===== config.mk =====
export PLATFORM = ihp-sg13g2
export DESIGN_NAME = des_key_schedule_flat
export DESIGN_NICKNAME = d
export VERILOG_FILES = /design/src/rtl/des_key_schedule_if.sv /design/src/rtl/des_key_schedule.sv /design/src/flat_wrapper.sv
export SDC_FILE = /design/constraint.sdc
export NUM_CORES = 2
export LEC_CHECK = 0
export ABC_CLOCK_PERIOD_IN_PS = 30200
export BUFFER_PORTS_ARGS = -buffer_cell sg13g2_buf_2
export CORE_MARGIN = 22
export CORE_UTILIZATION = 62
export CTS_CLUSTER_SIZE = 4
export DETAILED_ROUTE_END_ITERATION = 8
export PLACE_DENSITY = 0.82
export REMOVE_ABC_BUFFERS = 1
export SYNTH_ARGS = -nofsm -noshare
export SYNTH_HDL_FRONTEND = slang
export SYNTH_SLANG_ARGS = --single-unit
export TNS_END_PERCENT = 20

===== constraint.sdc =====
create_clock -name clk -period 30.2 [get_ports clk]
set_clock_uncertainty 0.05 [all_clocks]
set_input_delay 9.06 -clock clk [delete_from_list [all_inputs] [get_ports clk]]
set_output_delay 9.06 -clock clk [all_outputs]
set_load 0.02 [all_outputs]

===== src/rtl/des_key_schedule_if.sv =====
// Key-load and round-key read bus between the key loader, the DES round
// engine and des_key_schedule.
interface des_key_schedule_if;
    logic        start;
    logic [1:64] key_in;
    logic        busy;
    logic        ready;
    logic        rd_en;
    logic [3:0]  rd_idx;
    logic        rd_dec;
    logic        rd_valid;
    logic [1:48] rd_key;

    modport master (
        output start, key_in, rd_en, rd_idx, rd_dec,
        input  busy, ready, rd_valid, rd_key
    );

    modport slave (
        input  start, key_in, rd_en, rd_idx, rd_dec,
        output busy, ready, rd_valid, rd_key
    );
endinterface


===== src/rtl/des_key_schedule.sv =====
// DES key schedule: expands one 64-bit key into 16 round keys held in a table,
// KEYS_PER_CYCLE rounds per cycle, with a registered encrypt/decrypt-order read port.
module des_key_schedule #(
    parameter int unsigned KEYS_PER_CYCLE = 1,
    parameter int unsigned CLEAR_ON_START = 1
) (
    input  logic                clk,
    input  logic                rst,
    des_key_schedule_if.slave   bus
);

    localparam int unsigned KPC        = KEYS_PER_CYCLE;
    localparam int unsigned NUM_ROUNDS = 16;
    localparam int unsigned RND_W      = 5;

    if (!(KPC == 1 || KPC == 2 || KPC == 4 || KPC == 8 || KPC == 16)) begin : g_bad_kpc
        $error("des_key_schedule: KEYS_PER_CYCLE must be 1, 2, 4, 8 or 16");
    end

    typedef enum logic [1:0] {
        S_IDLE = 2'd0,
        S_GEN  = 2'd1,
        S_DONE = 2'd2
    } state_t;

    state_t           r_state;
    state_t           w_state_nxt;
    logic             w_load;
    logic             w_step;
    logic             w_last;

    logic [1:28]      r_c;
    logic [1:28]      r_d;
    logic [RND_W-1:0] r_rnd;
    logic             r_busy;
    logic             r_ready;
    logic             r_rd_valid;
    logic [1:48]      r_rd_key;

    logic [1:56]      w_pc1;
    logic [1:28]      w_c_st [KPC+1];
    logic [1:28]      w_d_st [KPC+1];
    logic [1:48]      w_keys [KPC];
    logic [1:48]      w_table [NUM_ROUNDS];
    logic [3:0]       w_rd_sel;

    function automatic logic [1:56] f_pc1(input logic [1:64] k);
        return {k[57], k[49], k[41], k[33], k[25], k[17], k[9],
                k[1],  k[58], k[50], k[42], k[34], k[26], k[18],
                k[10], k[2],  k[59], k[51], k[43], k[35], k[27],
                k[19], k[11], k[3],  k[60], k[52], k[44], k[36],
                k[63], k[55], k[47], k[39], k[31], k[23], k[15],
                k[7],  k[62], k[54], k[46], k[38], k[30], k[22],
                k[14], k[6],  k[61], k[53], k[45], k[37], k[29],
                k[21], k[13], k[5],  k[28], k[20], k[12], k[4]};
    endfunction

    function automatic logic [1:48] f_pc2(input logic [1:56] cd);
        return {cd[14], cd[17], cd[11], cd[24], cd[1],  cd[5],
                cd[3],  cd[28], cd[15], cd[6],  cd[21], cd[10],
                cd[23], cd[19], cd[12], cd[4],  cd[26], cd[8],
                cd[16], cd[7],  cd[27], cd[20], cd[13], cd[2],
                cd[41], cd[52], cd[31], cd[37], cd[47], cd[55],
                cd[30], cd[40], cd[51], cd[45], cd[33], cd[48],
                cd[44], cd[49], cd[39], cd[56], cd[34], cd[53],
                cd[46], cd[42], cd[50], cd[36], cd[29], cd[32]};
    endfunction

    assign w_pc1 = f_pc1(bus.key_in);

    // Combinational chain of KPC rounds starting from the registered C/D halves
    assign w_c_st[0] = r_c;
    assign w_d_st[0] = r_d;

    for (genvar g = 0; g < KPC; g++) begin : g_round
        logic [RND_W-1:0] w_num;
        logic             w_single;

        assign w_num    = r_rnd + RND_W'(g + 1);
        assign w_single = (w_num == 5'd1) || (w_num == 5'd2) ||
                          (w_num == 5'd9) || (w_num == 5'd16);

        assign w_c_st[g+1] = w_single ? {w_c_st[g][2:28], w_c_st[g][1]}
                                      : {w_c_st[g][3:28], w_c_st[g][1:2]};
        assign w_d_st[g+1] = w_single ? {w_d_st[g][2:28], w_d_st[g][1]}
                                      : {w_d_st[g][3:28], w_d_st[g][1:2]};
        assign w_keys[g]   = f_pc2({w_c_st[g+1], w_d_st[g+1]});
    end

    // Entry e is produced by lane e%KPC in the cycle where r_rnd equals its group base
    for (genvar e = 0; e < NUM_ROUNDS; e++) begin : g_entry
        localparam int unsigned BASE = (e / KPC) * KPC;
        localparam int unsigned LANE = e % KPC;

        logic [1:48] r_entry;
        logic        w_we;

        assign w_we = w_step && (r_rnd == RND_W'(BASE));

        always_ff @(posedge clk or posedge rst) begin
            if (rst) begin
                r_entry <= '0;
            end else if (w_load && (CLEAR_ON_START != 0)) begin
                r_entry <= '0;
            end else if (w_we) begin
                r_entry <= w_keys[LANE];
            end
        end

        assign w_table[e] = r_entry;
    end

    always_ff @(posedge clk or posedge rst) begin
        if (rst) begin
            r_state <= S_IDLE;
        end else begin
            r_state <= w_state_nxt;
        end
    end

    always_comb begin
        w_state_nxt = r_state;
        case (r_state)
            S_IDLE, S_DONE: if (bus.start) w_state_nxt = S_GEN;
            S_GEN:          if (w_last)    w_state_nxt = S_DONE;
            default:        w_state_nxt = S_IDLE;
        endcase
    end

    always_comb begin
        w_load = 1'b0;
        w_step = 1'b0;
        w_last = 1'b0;
        case (r_state)
            S_IDLE, S_DONE: w_load = bus.start;
            S_GEN: begin
                w_step = 1'b1;
                w_last = ((r_rnd + RND_W'(KPC)) == RND_W'(NUM_ROUNDS));
            end
            default: ;
        endcase
    end

    assign w_rd_sel = bus.rd_dec ? 4'(4'd15 - bus.rd_idx) : bus.rd_idx;

    // C/D halves, round counter, status flags and read port
    always_ff @(posedge clk or posedge rst) begin
        if (rst) begin
            r_c        <= '0;
            r_d        <= '0;
            r_rnd      <= '0;
            r_busy     <= 1'b0;
            r_ready    <= 1'b0;
            r_rd_valid <= 1'b0;
            r_rd_key   <= '0;
        end else begin
            if (w_load) begin
                r_c   <= w_pc1[1:28];
                r_d   <= w_pc1[29:56];
                r_rnd <= '0;
            end else if (w_step) begin
                r_c   <= w_c_st[KPC];
                r_d   <= w_d_st[KPC];
                r_rnd <= r_rnd + RND_W'(KPC);
            end
            r_busy     <= (w_state_nxt == S_GEN);
            r_ready    <= (w_state_nxt == S_DONE);
            r_rd_valid <= bus.rd_en && r_ready;
            if (bus.rd_en && r_ready) begin
                r_rd_key <= w_table[w_rd_sel];
            end
        end
    end

    assign bus.busy     = r_busy;
    assign bus.ready    = r_ready;
    assign bus.rd_valid = r_rd_valid;
    assign bus.rd_key   = r_rd_key;

endmodule


===== src/flat_wrapper.sv =====
// flat-port wrapper written by rule: the top's interface ports become plain ports
module des_key_schedule_flat 
#(
    parameter int unsigned KEYS_PER_CYCLE = 1,
    parameter int unsigned CLEAR_ON_START = 1
)
  (clk, rst, bus_start, bus_key_in, bus_rd_en, bus_rd_idx, bus_rd_dec, bus_busy, bus_ready, bus_rd_valid, bus_rd_key);
  des_key_schedule_if bus_i ();
  input  logic clk;
  input  logic rst;
  input wire logic [$bits(bus_i.start)-1:0] bus_start;
  input wire logic [$bits(bus_i.key_in)-1:0] bus_key_in;
  input wire logic [$bits(bus_i.rd_en)-1:0] bus_rd_en;
  input wire logic [$bits(bus_i.rd_idx)-1:0] bus_rd_idx;
  input wire logic [$bits(bus_i.rd_dec)-1:0] bus_rd_dec;
  output wire logic [$bits(bus_i.busy)-1:0] bus_busy;
  output wire logic [$bits(bus_i.ready)-1:0] bus_ready;
  output wire logic [$bits(bus_i.rd_valid)-1:0] bus_rd_valid;
  output wire logic [$bits(bus_i.rd_key)-1:0] bus_rd_key;
  assign bus_i.start = bus_start;
  assign bus_i.key_in = bus_key_in;
  assign bus_i.rd_en = bus_rd_en;
  assign bus_i.rd_idx = bus_rd_idx;
  assign bus_i.rd_dec = bus_rd_dec;
  assign bus_busy = bus_i.busy;
  assign bus_ready = bus_i.ready;
  assign bus_rd_valid = bus_i.rd_valid;
  assign bus_rd_key = bus_i.rd_key;
  des_key_schedule #(.KEYS_PER_CYCLE(KEYS_PER_CYCLE), .CLEAR_ON_START(CLEAR_ON_START)) u_core (.clk(clk), .rst(rst), .bus(bus_i));
endmodule

Yosys cells after proc, flatten, opt, wreduce, memory -nomap -nowiden
Cells that the tools add are included.
{"block": "totals", "regBits": 882, "in_bits": 73, "out_inout_bits": 51, "word_cells": 141}
{"block": "classes", "n_addsub": 2, "order_cmp": 1, "eq_ne": 23, "mux": 50, "bitwise_logic": 1, "reduce_logical": 40}
{"cell": "$mux 48", "n": 34}
{"cell": "$bmux 48 s4", "n": 1}
{"cell": "$mux 28", "n": 6}
{"cell": "$eq 5x4->1 const B", "n": 9}
{"cell": "$reduce_bool 2->1", "n": 17}
{"cell": "$eq 5x3->1 const B", "n": 4}
{"cell": "$logic_and 1x1->1", "n": 17}
{"cell": "$eq 5x2->1 const B", "n": 3}
{"cell": "$eq 5x1->1 const B", "n": 2}
{"cell": "$mux 5", "n": 2}
{"cell": "$add 5x1->5 const B", "n": 1}
{"cell": "$eq 5x5->1 const B", "n": 1}
{"cell": "$ge 5x5->1 const B", "n": 1}
{"cell": "$logic_not 5->1", "n": 1}
{"cell": "$not 4->5", "n": 1}
{"cell": "$eq 2x1->1 const B", "n": 2}
{"cell": "$eq 2x2->1 const B", "n": 2}
{"cell": "$mux 2", "n": 2}
{"cell": "$mux 4", "n": 1}
{"cell": "$pmux 2 s2", "n": 1}
{"cell": "$sub 4x4->4 const A", "n": 1}
{"cell": "$logic_or 1x1->1", "n": 3}
{"cell": "$mux 1", "n": 3}
{"cell": "$logic_not 2->1", "n": 1}
{"cell": "$reduce_or 2->1", "n": 1}

Logic depth before layout (Yosys ltp)
{"block": "logic_depth", "depth_word": 8, "depth_mapped": 11, "depth_no_buf": 6}

Worst setup path before layout
Ideal clock, no wire load.
{"block": "synth_timing", "path_kind": "input to register", "start": "input port bus_rd_idx[0]", "end": "register u_core.r_rd_key (netlist bit u_core.bus.rd_key[48])", "setup_time_ps": 132, "arrival_time_ps": 10049, "required_time_ps": 30018, "slack_ps": 19969, "cell_stages": 9, "path_buffers": 4, "cell_sequence": "buf_2 > buf_8 > buf_2 > buf_2 > mux2_1 > a21o_1 > a221oi_1 > nand3b_1 > nand4_1"}
{"block": "synth_between", "elab_chain_len": 6}
{"element": "start, declared", "line_no": "flat_wrapper.sv:14", "text": "input wire logic [$bits(bus_i.rd_idx)-1:0] bus_rd_idx;"}
{"element": "$sub 4x4->4", "line_no": "des_key_schedule.sv:144", "text": "assign w_rd_sel = bus.rd_dec ? 4'(4'd15 - bus.rd_idx) : bus.rd_idx;"}
{"element": "$mux 4 (*)", "line_no": "des_key_schedule.sv:144"}
{"element": "$not 4->5 (implied by the code) (*)", "line_no": "des_key_schedule.sv:170", "text": "r_rd_key <= w_table[w_rd_sel];"}
{"element": "$bmux 48 s4 (*)", "line_no": "des_key_schedule.sv:170"}
{"element": "$mux 48 (implied by the code) (*) (2 in series)", "line_no": "des_key_schedule.sv:170"}
{"element": "end signal, assigned", "line_no": "des_key_schedule.sv:170"}
{"element": "end, declared", "line_no": "des_key_schedule.sv:38", "text": "logic [1:48] r_rd_key;"}
Every way passes the cells marked *; elsewhere a longest branch is shown, timed or not. The select of a mux whose other input is x is not followed.
A chain may end at the register's enable or synchronous reset.

Final worst setup path
{"block": "layout_timing", "start": "input port bus_rd_idx[0]", "end": "register u_core.r_rd_key (netlist bit u_core.bus.rd_key[34])"}
The elaborated chain is that of the path after synthesis.

==> flow_results.org <==
** GRT
- Sum of overflow across all layers after global routing :: 0
- Largest net degree at the start of global routing :: 17
- Global-route wire length before repair :: 311500 µm
- Via count of the first global-routing pass :: 40.48k
- Across every metal layer, demand over resource in global routing totals 0.1540.
- Initial antenna violation count :: 0

** Yosys
- Biggest area consumer among synthesized cells :: dfrbpq_1
- After synthesis, the netlist uses 35 different library cells.
- Average size of a mapped cell :: 17.19 µm²
- The synthesized design contains 880 register bits.
- Synth area leaders :: dfrbpq_1 51%, o21ai_1 9.0%, mux2_1 5.5%
- Top_reg_cell synth :: dfrbpq_1
- Synth Instances :: 4915
- Netlist area before placement :: 0.08447 mm²
- The share of the Yosys chip area taken by registers is 0.5104.
- Top-area cell type share of the netlist area :: 0.5104
- Synthesis warning total :: 1

** Setup path
- For this design, the slowest cell found on the critical path is buf_1.
- Crit path required time :: 30.44 ns
- Critical register-to-register path startpoint :: u_core.r_state[0]
- Crit-path cells :: buf_2 > buf_1 > buf_1 > buf_1 > buf_1 > buf_1 > buf_1 > buf_1 > buf_1 > mux2_1 > nor3_1 > or3_1 > a221oi_1 > or4_1
- Critical path launch point :: bus_rd_idx[0]
- Crit Reg-Reg Endpoint :: u_core.g_entry[13].r_entry[18]
- Counting stages on the worst path, the most repeated cell is buf_1.
- Delay-heaviest family, CP :: buffers and inverters
- Setup slack on the worst reg-to-reg path comes out at 27.11 ns.
- Worst reg-to-reg path cell count :: 9
- Startpoint type of the worst setup path :: input pin
- The most critical setup path has its endpoint at u_core.bus.rd_key[34].
- The critical path contains buffers and inverters numbering 9 combined.
- STA puts the critical path data arrival time at 11.97 ns.
- On the worst path, the slowest cell contributes a delay of 0.27 ns.
- In this run the worst path has a maximum fanout of 8.
- Crit Path Class :: in -> reg
- The critical path crosses 14 cells after its start point.
- CP endpoint kind :: register

** Floorplanning
- The flow inserted 0 tap cells.
- The die is 413.1 µm wide.
- Top-level port count :: 124
- The die is 413.1 µm tall.
- Area of the die :: 0.1707 mm²
- For this configuration, the core starts out at a cell density of 0.6249.
- In this run the standard cell core region covers 0.1352 mm².
- Number of core rows :: 97

** Routing
- Average wire per standard cell :: 37.48 µm
- Average vias per placed instance :: 7.699
- Once detail routing completed, the nets flagged for antenna violations numbered 0.
- Residual DRC :: 0
- Post-Route WL :: 208300 µm
- For this block, the initial DRC count from the detailed router was 3898.
- Vias :: 42.78k
- For this run, the detailed router's first-pass iteration total came to 5.

** Placement
- Port Buffers :: 115
- At the placement stage, the worst setup path has a slack of 18.15 ns.
- In this run the cell area measured after placement is 0.08462 mm².
- RePlAce Congestion :: 0.5318
- Detailed placement ended at an HPWL of 147200 µm.

** Clock network
- Cell chosen for the clock root :: buf_16
- Cts bufs inserted :: 269
- The clock reaches the later pin of the worst-skew pair after 0.42 ns.
- Hold_buf cts :: 0
- The number of gates resized after CTS was 0.
- Post-CTS timing repair inserted 0 buffers for setup.
- Total number of clock tree sinks :: 880
- Clock-pin slew was measured on the worst setup and hold paths at 0.02 ns.
- TritonCTS built the clock tree.
- CTS built an H-tree with a depth of 5.
- CTS Buffer Depth :: 4

** Timing
- The max-fanout violation count was 1.
- Slew Viols, Final :: 0
- Based on the critical path, the design can be clocked at up to 0.08528 GHz.
- The worst path needs 11.73 ns of the cycle, external delays included.
- Setup TNS after final layout :: 0 ns
- Hold Worst Slack :: 0.2271 ns
- Measured against its own limit, the worst slew margin works out to 0.6566.
- Tcrit/Tclk final :: 0.3883
- Unrepaired setup endpoints after global routing :: false
- Slew at the pin with the worst max-slew slack :: 0.8609 ns
- Final Hold Fails :: 0
- In the post-route analysis, the smallest setup slack over all paths is 18.47 ns.
- Setup violations remaining at the end of the flow were counted as 0.

** Power
- Clock network power share :: 0.339
- IR drop worst, VDD :: 966.1 µV
- The share of total power dissipated in sequential elements is 0.443.
- The internal power of the cells totals 3.872 mW.
- Cell area power density :: 54.66 mW/mm²
- Switching share of total power :: 0.2692
- The analysis attributes to net switching a power of 1.427 mW.
- Part of the power in combinational logic :: 0.218
- Summed over all cells, the static leakage comes to 3254 nW.

** Min path
- Worst hold stages :: 2
- The min-delay analysis places its worst path in the category reg -> reg.

** Finish
- Synthesis-to-finish area growth :: 14.84%
- Inserted Diodes :: 0
- Final net count :: 5628
- Share of the core filled with cells in the final layout :: 0.7177
- Final instance area :: 0.09701 mm²
- Of the cells placed in the final design, the portion with a size suffix greater than 1 is 0.07108.
- In the layout the commonest cells are 880 x dfrbpq_1, 838 x buf_1, 836 x o21ai_1.
- Leaving out fill and tap cells, the most frequent cell in the layout is dfrbpq_1.

** Run status
- Failing checks :: max-fanout violations
- The run finished, with violations left.

** Flow run
- Max Cap Viol :: 0
-- cell type report --
cell class | instances | area (µm²)
Sequential cell | 880 | 43110
Multi-Input combinational cell | 3232 | 33190
Clock buffer | 273 | 12380
Fill cell | 5388 | 38160
Timing Repair Buffer | 953 | 7125
Inverter | 219 | 1194
-- cells in the mapped netlist, types with 2 or more instances --
| master | count |
|---|---|
| a21o_1 | 34 |
| a21oi_1 | 137 |
| a221oi_1 | 50 |
| a22oi_1 | 193 |
| and2_1 | 60 |
| and3_1 | 9 |
| and4_1 | 90 |
| buf_1 | 172 |
| buf_16 | 11 |
| buf_2 | 223 |
| buf_4 | 110 |
| buf_8 | 68 |
| dfrbpq_1 | 880 |
| inv_1 | 218 |
| mux2_1 | 256 |
| mux4_1 | 9 |
| nand2_1 | 275 |
| nand2b_1 | 200 |
| nand3_1 | 488 |
| nand3b_1 | 6 |
| nand4_1 | 14 |
| nor2_1 | 171 |
| nor2_2 | 2 |
| nor2b_1 | 14 |
| nor3_1 | 153 |
| nor4_1 | 2 |
| nor4_2 | 2 |
| o21ai_1 | 836 |
| or2_1 | 47 |
| or3_1 | 136 |
| or4_1 | 45 |
-- state kept, by name (all words and copies together) (netlist names) --
signal	count
u_core.g_entry.r_entry	768
u_core.bus.rd_key	48
u_core.r_c	28
u_core.r_d	28
u_core.r_rnd	5
u_core.bus.rd_valid	1
u_core.bus.ready	1
u_core.r_state	1
-- through the flow --
stage                     instances  power, mW
after global placement         5284      3.381
final                          5557      5.302
after detailed placement       5284      3.436
after CTS                      5557      5.251
after floorplan                4331      3.110
after global routing           5557      5.455
-- how the worst min path moves through the flow --
stage                                    from                             end  slack [ns]
6_report       u_core.g_entry[10].r_entry[13]  u_core.g_entry[10].r_entry[13]        0.23
3_5_place_dp   u_core.g_entry[11].r_entry[14]  u_core.g_entry[11].r_entry[14]        0.22
4_1_cts        u_core.g_entry[10].r_entry[21]  u_core.g_entry[10].r_entry[21]        0.23
5_1_grt        u_core.g_entry[15].r_entry[36]  u_core.g_entry[15].r_entry[36]        0.24
2_1_floorplan  u_core.g_entry[10].r_entry[10]  u_core.g_entry[10].r_entry[10]        0.21
3_3_place_gp    u_core.g_entry[9].r_entry[17]   u_core.g_entry[9].r_entry[17]        0.22
-- routing by layer --
layer	routed length, µm	global-route usage	vias to the layer above
Metal1	-	-	19275
Metal2	95110	0.3737	20360
Metal3	89380	0.2361	2995
Metal4	21590	0.01732	153
Metal5	2227	0.003789	-
-- cells by family after synthesis --
kind of cell,share of synthesized area
buffers and inverters,0.09667
DFF,0.5104
muxes,0.05905
AOI/OAI and AO/OA,0.1430
and+or+nand+nor,0.1907
xor gates and xnor gates,0.0001719
-- power by group through the flow --
| stage | sequential, mW | combinational, mW | clock [mW] |
|---|---|---|---|
| after floorplan | 2.40 | 0.709 | 0 |
| after global placement | 2.33 | 1.05 | 0 |
| after detailed placement | 2.34 | 1.09 | 0 |
| after CTS | 2.34 | 1.13 | 1.78 |
| after global routing | 2.37 | 1.25 | 1.84 |
| final | 2.35 | 1.16 | 1.80 |
-- worst reg2reg max path: stages, from the launching register on --
cell      delay (ns)
dfrbpq_1        0.22
nor2b_2         0.31
buf_1           0.26
buf_1           0.21
nand4_1         0.73
and2_1          0.35
buf_1           0.22
buf_1           0.22
buf_1           0.22
o21ai_1         0.14
No activity file was read; power rests on OpenSTA's default activity.
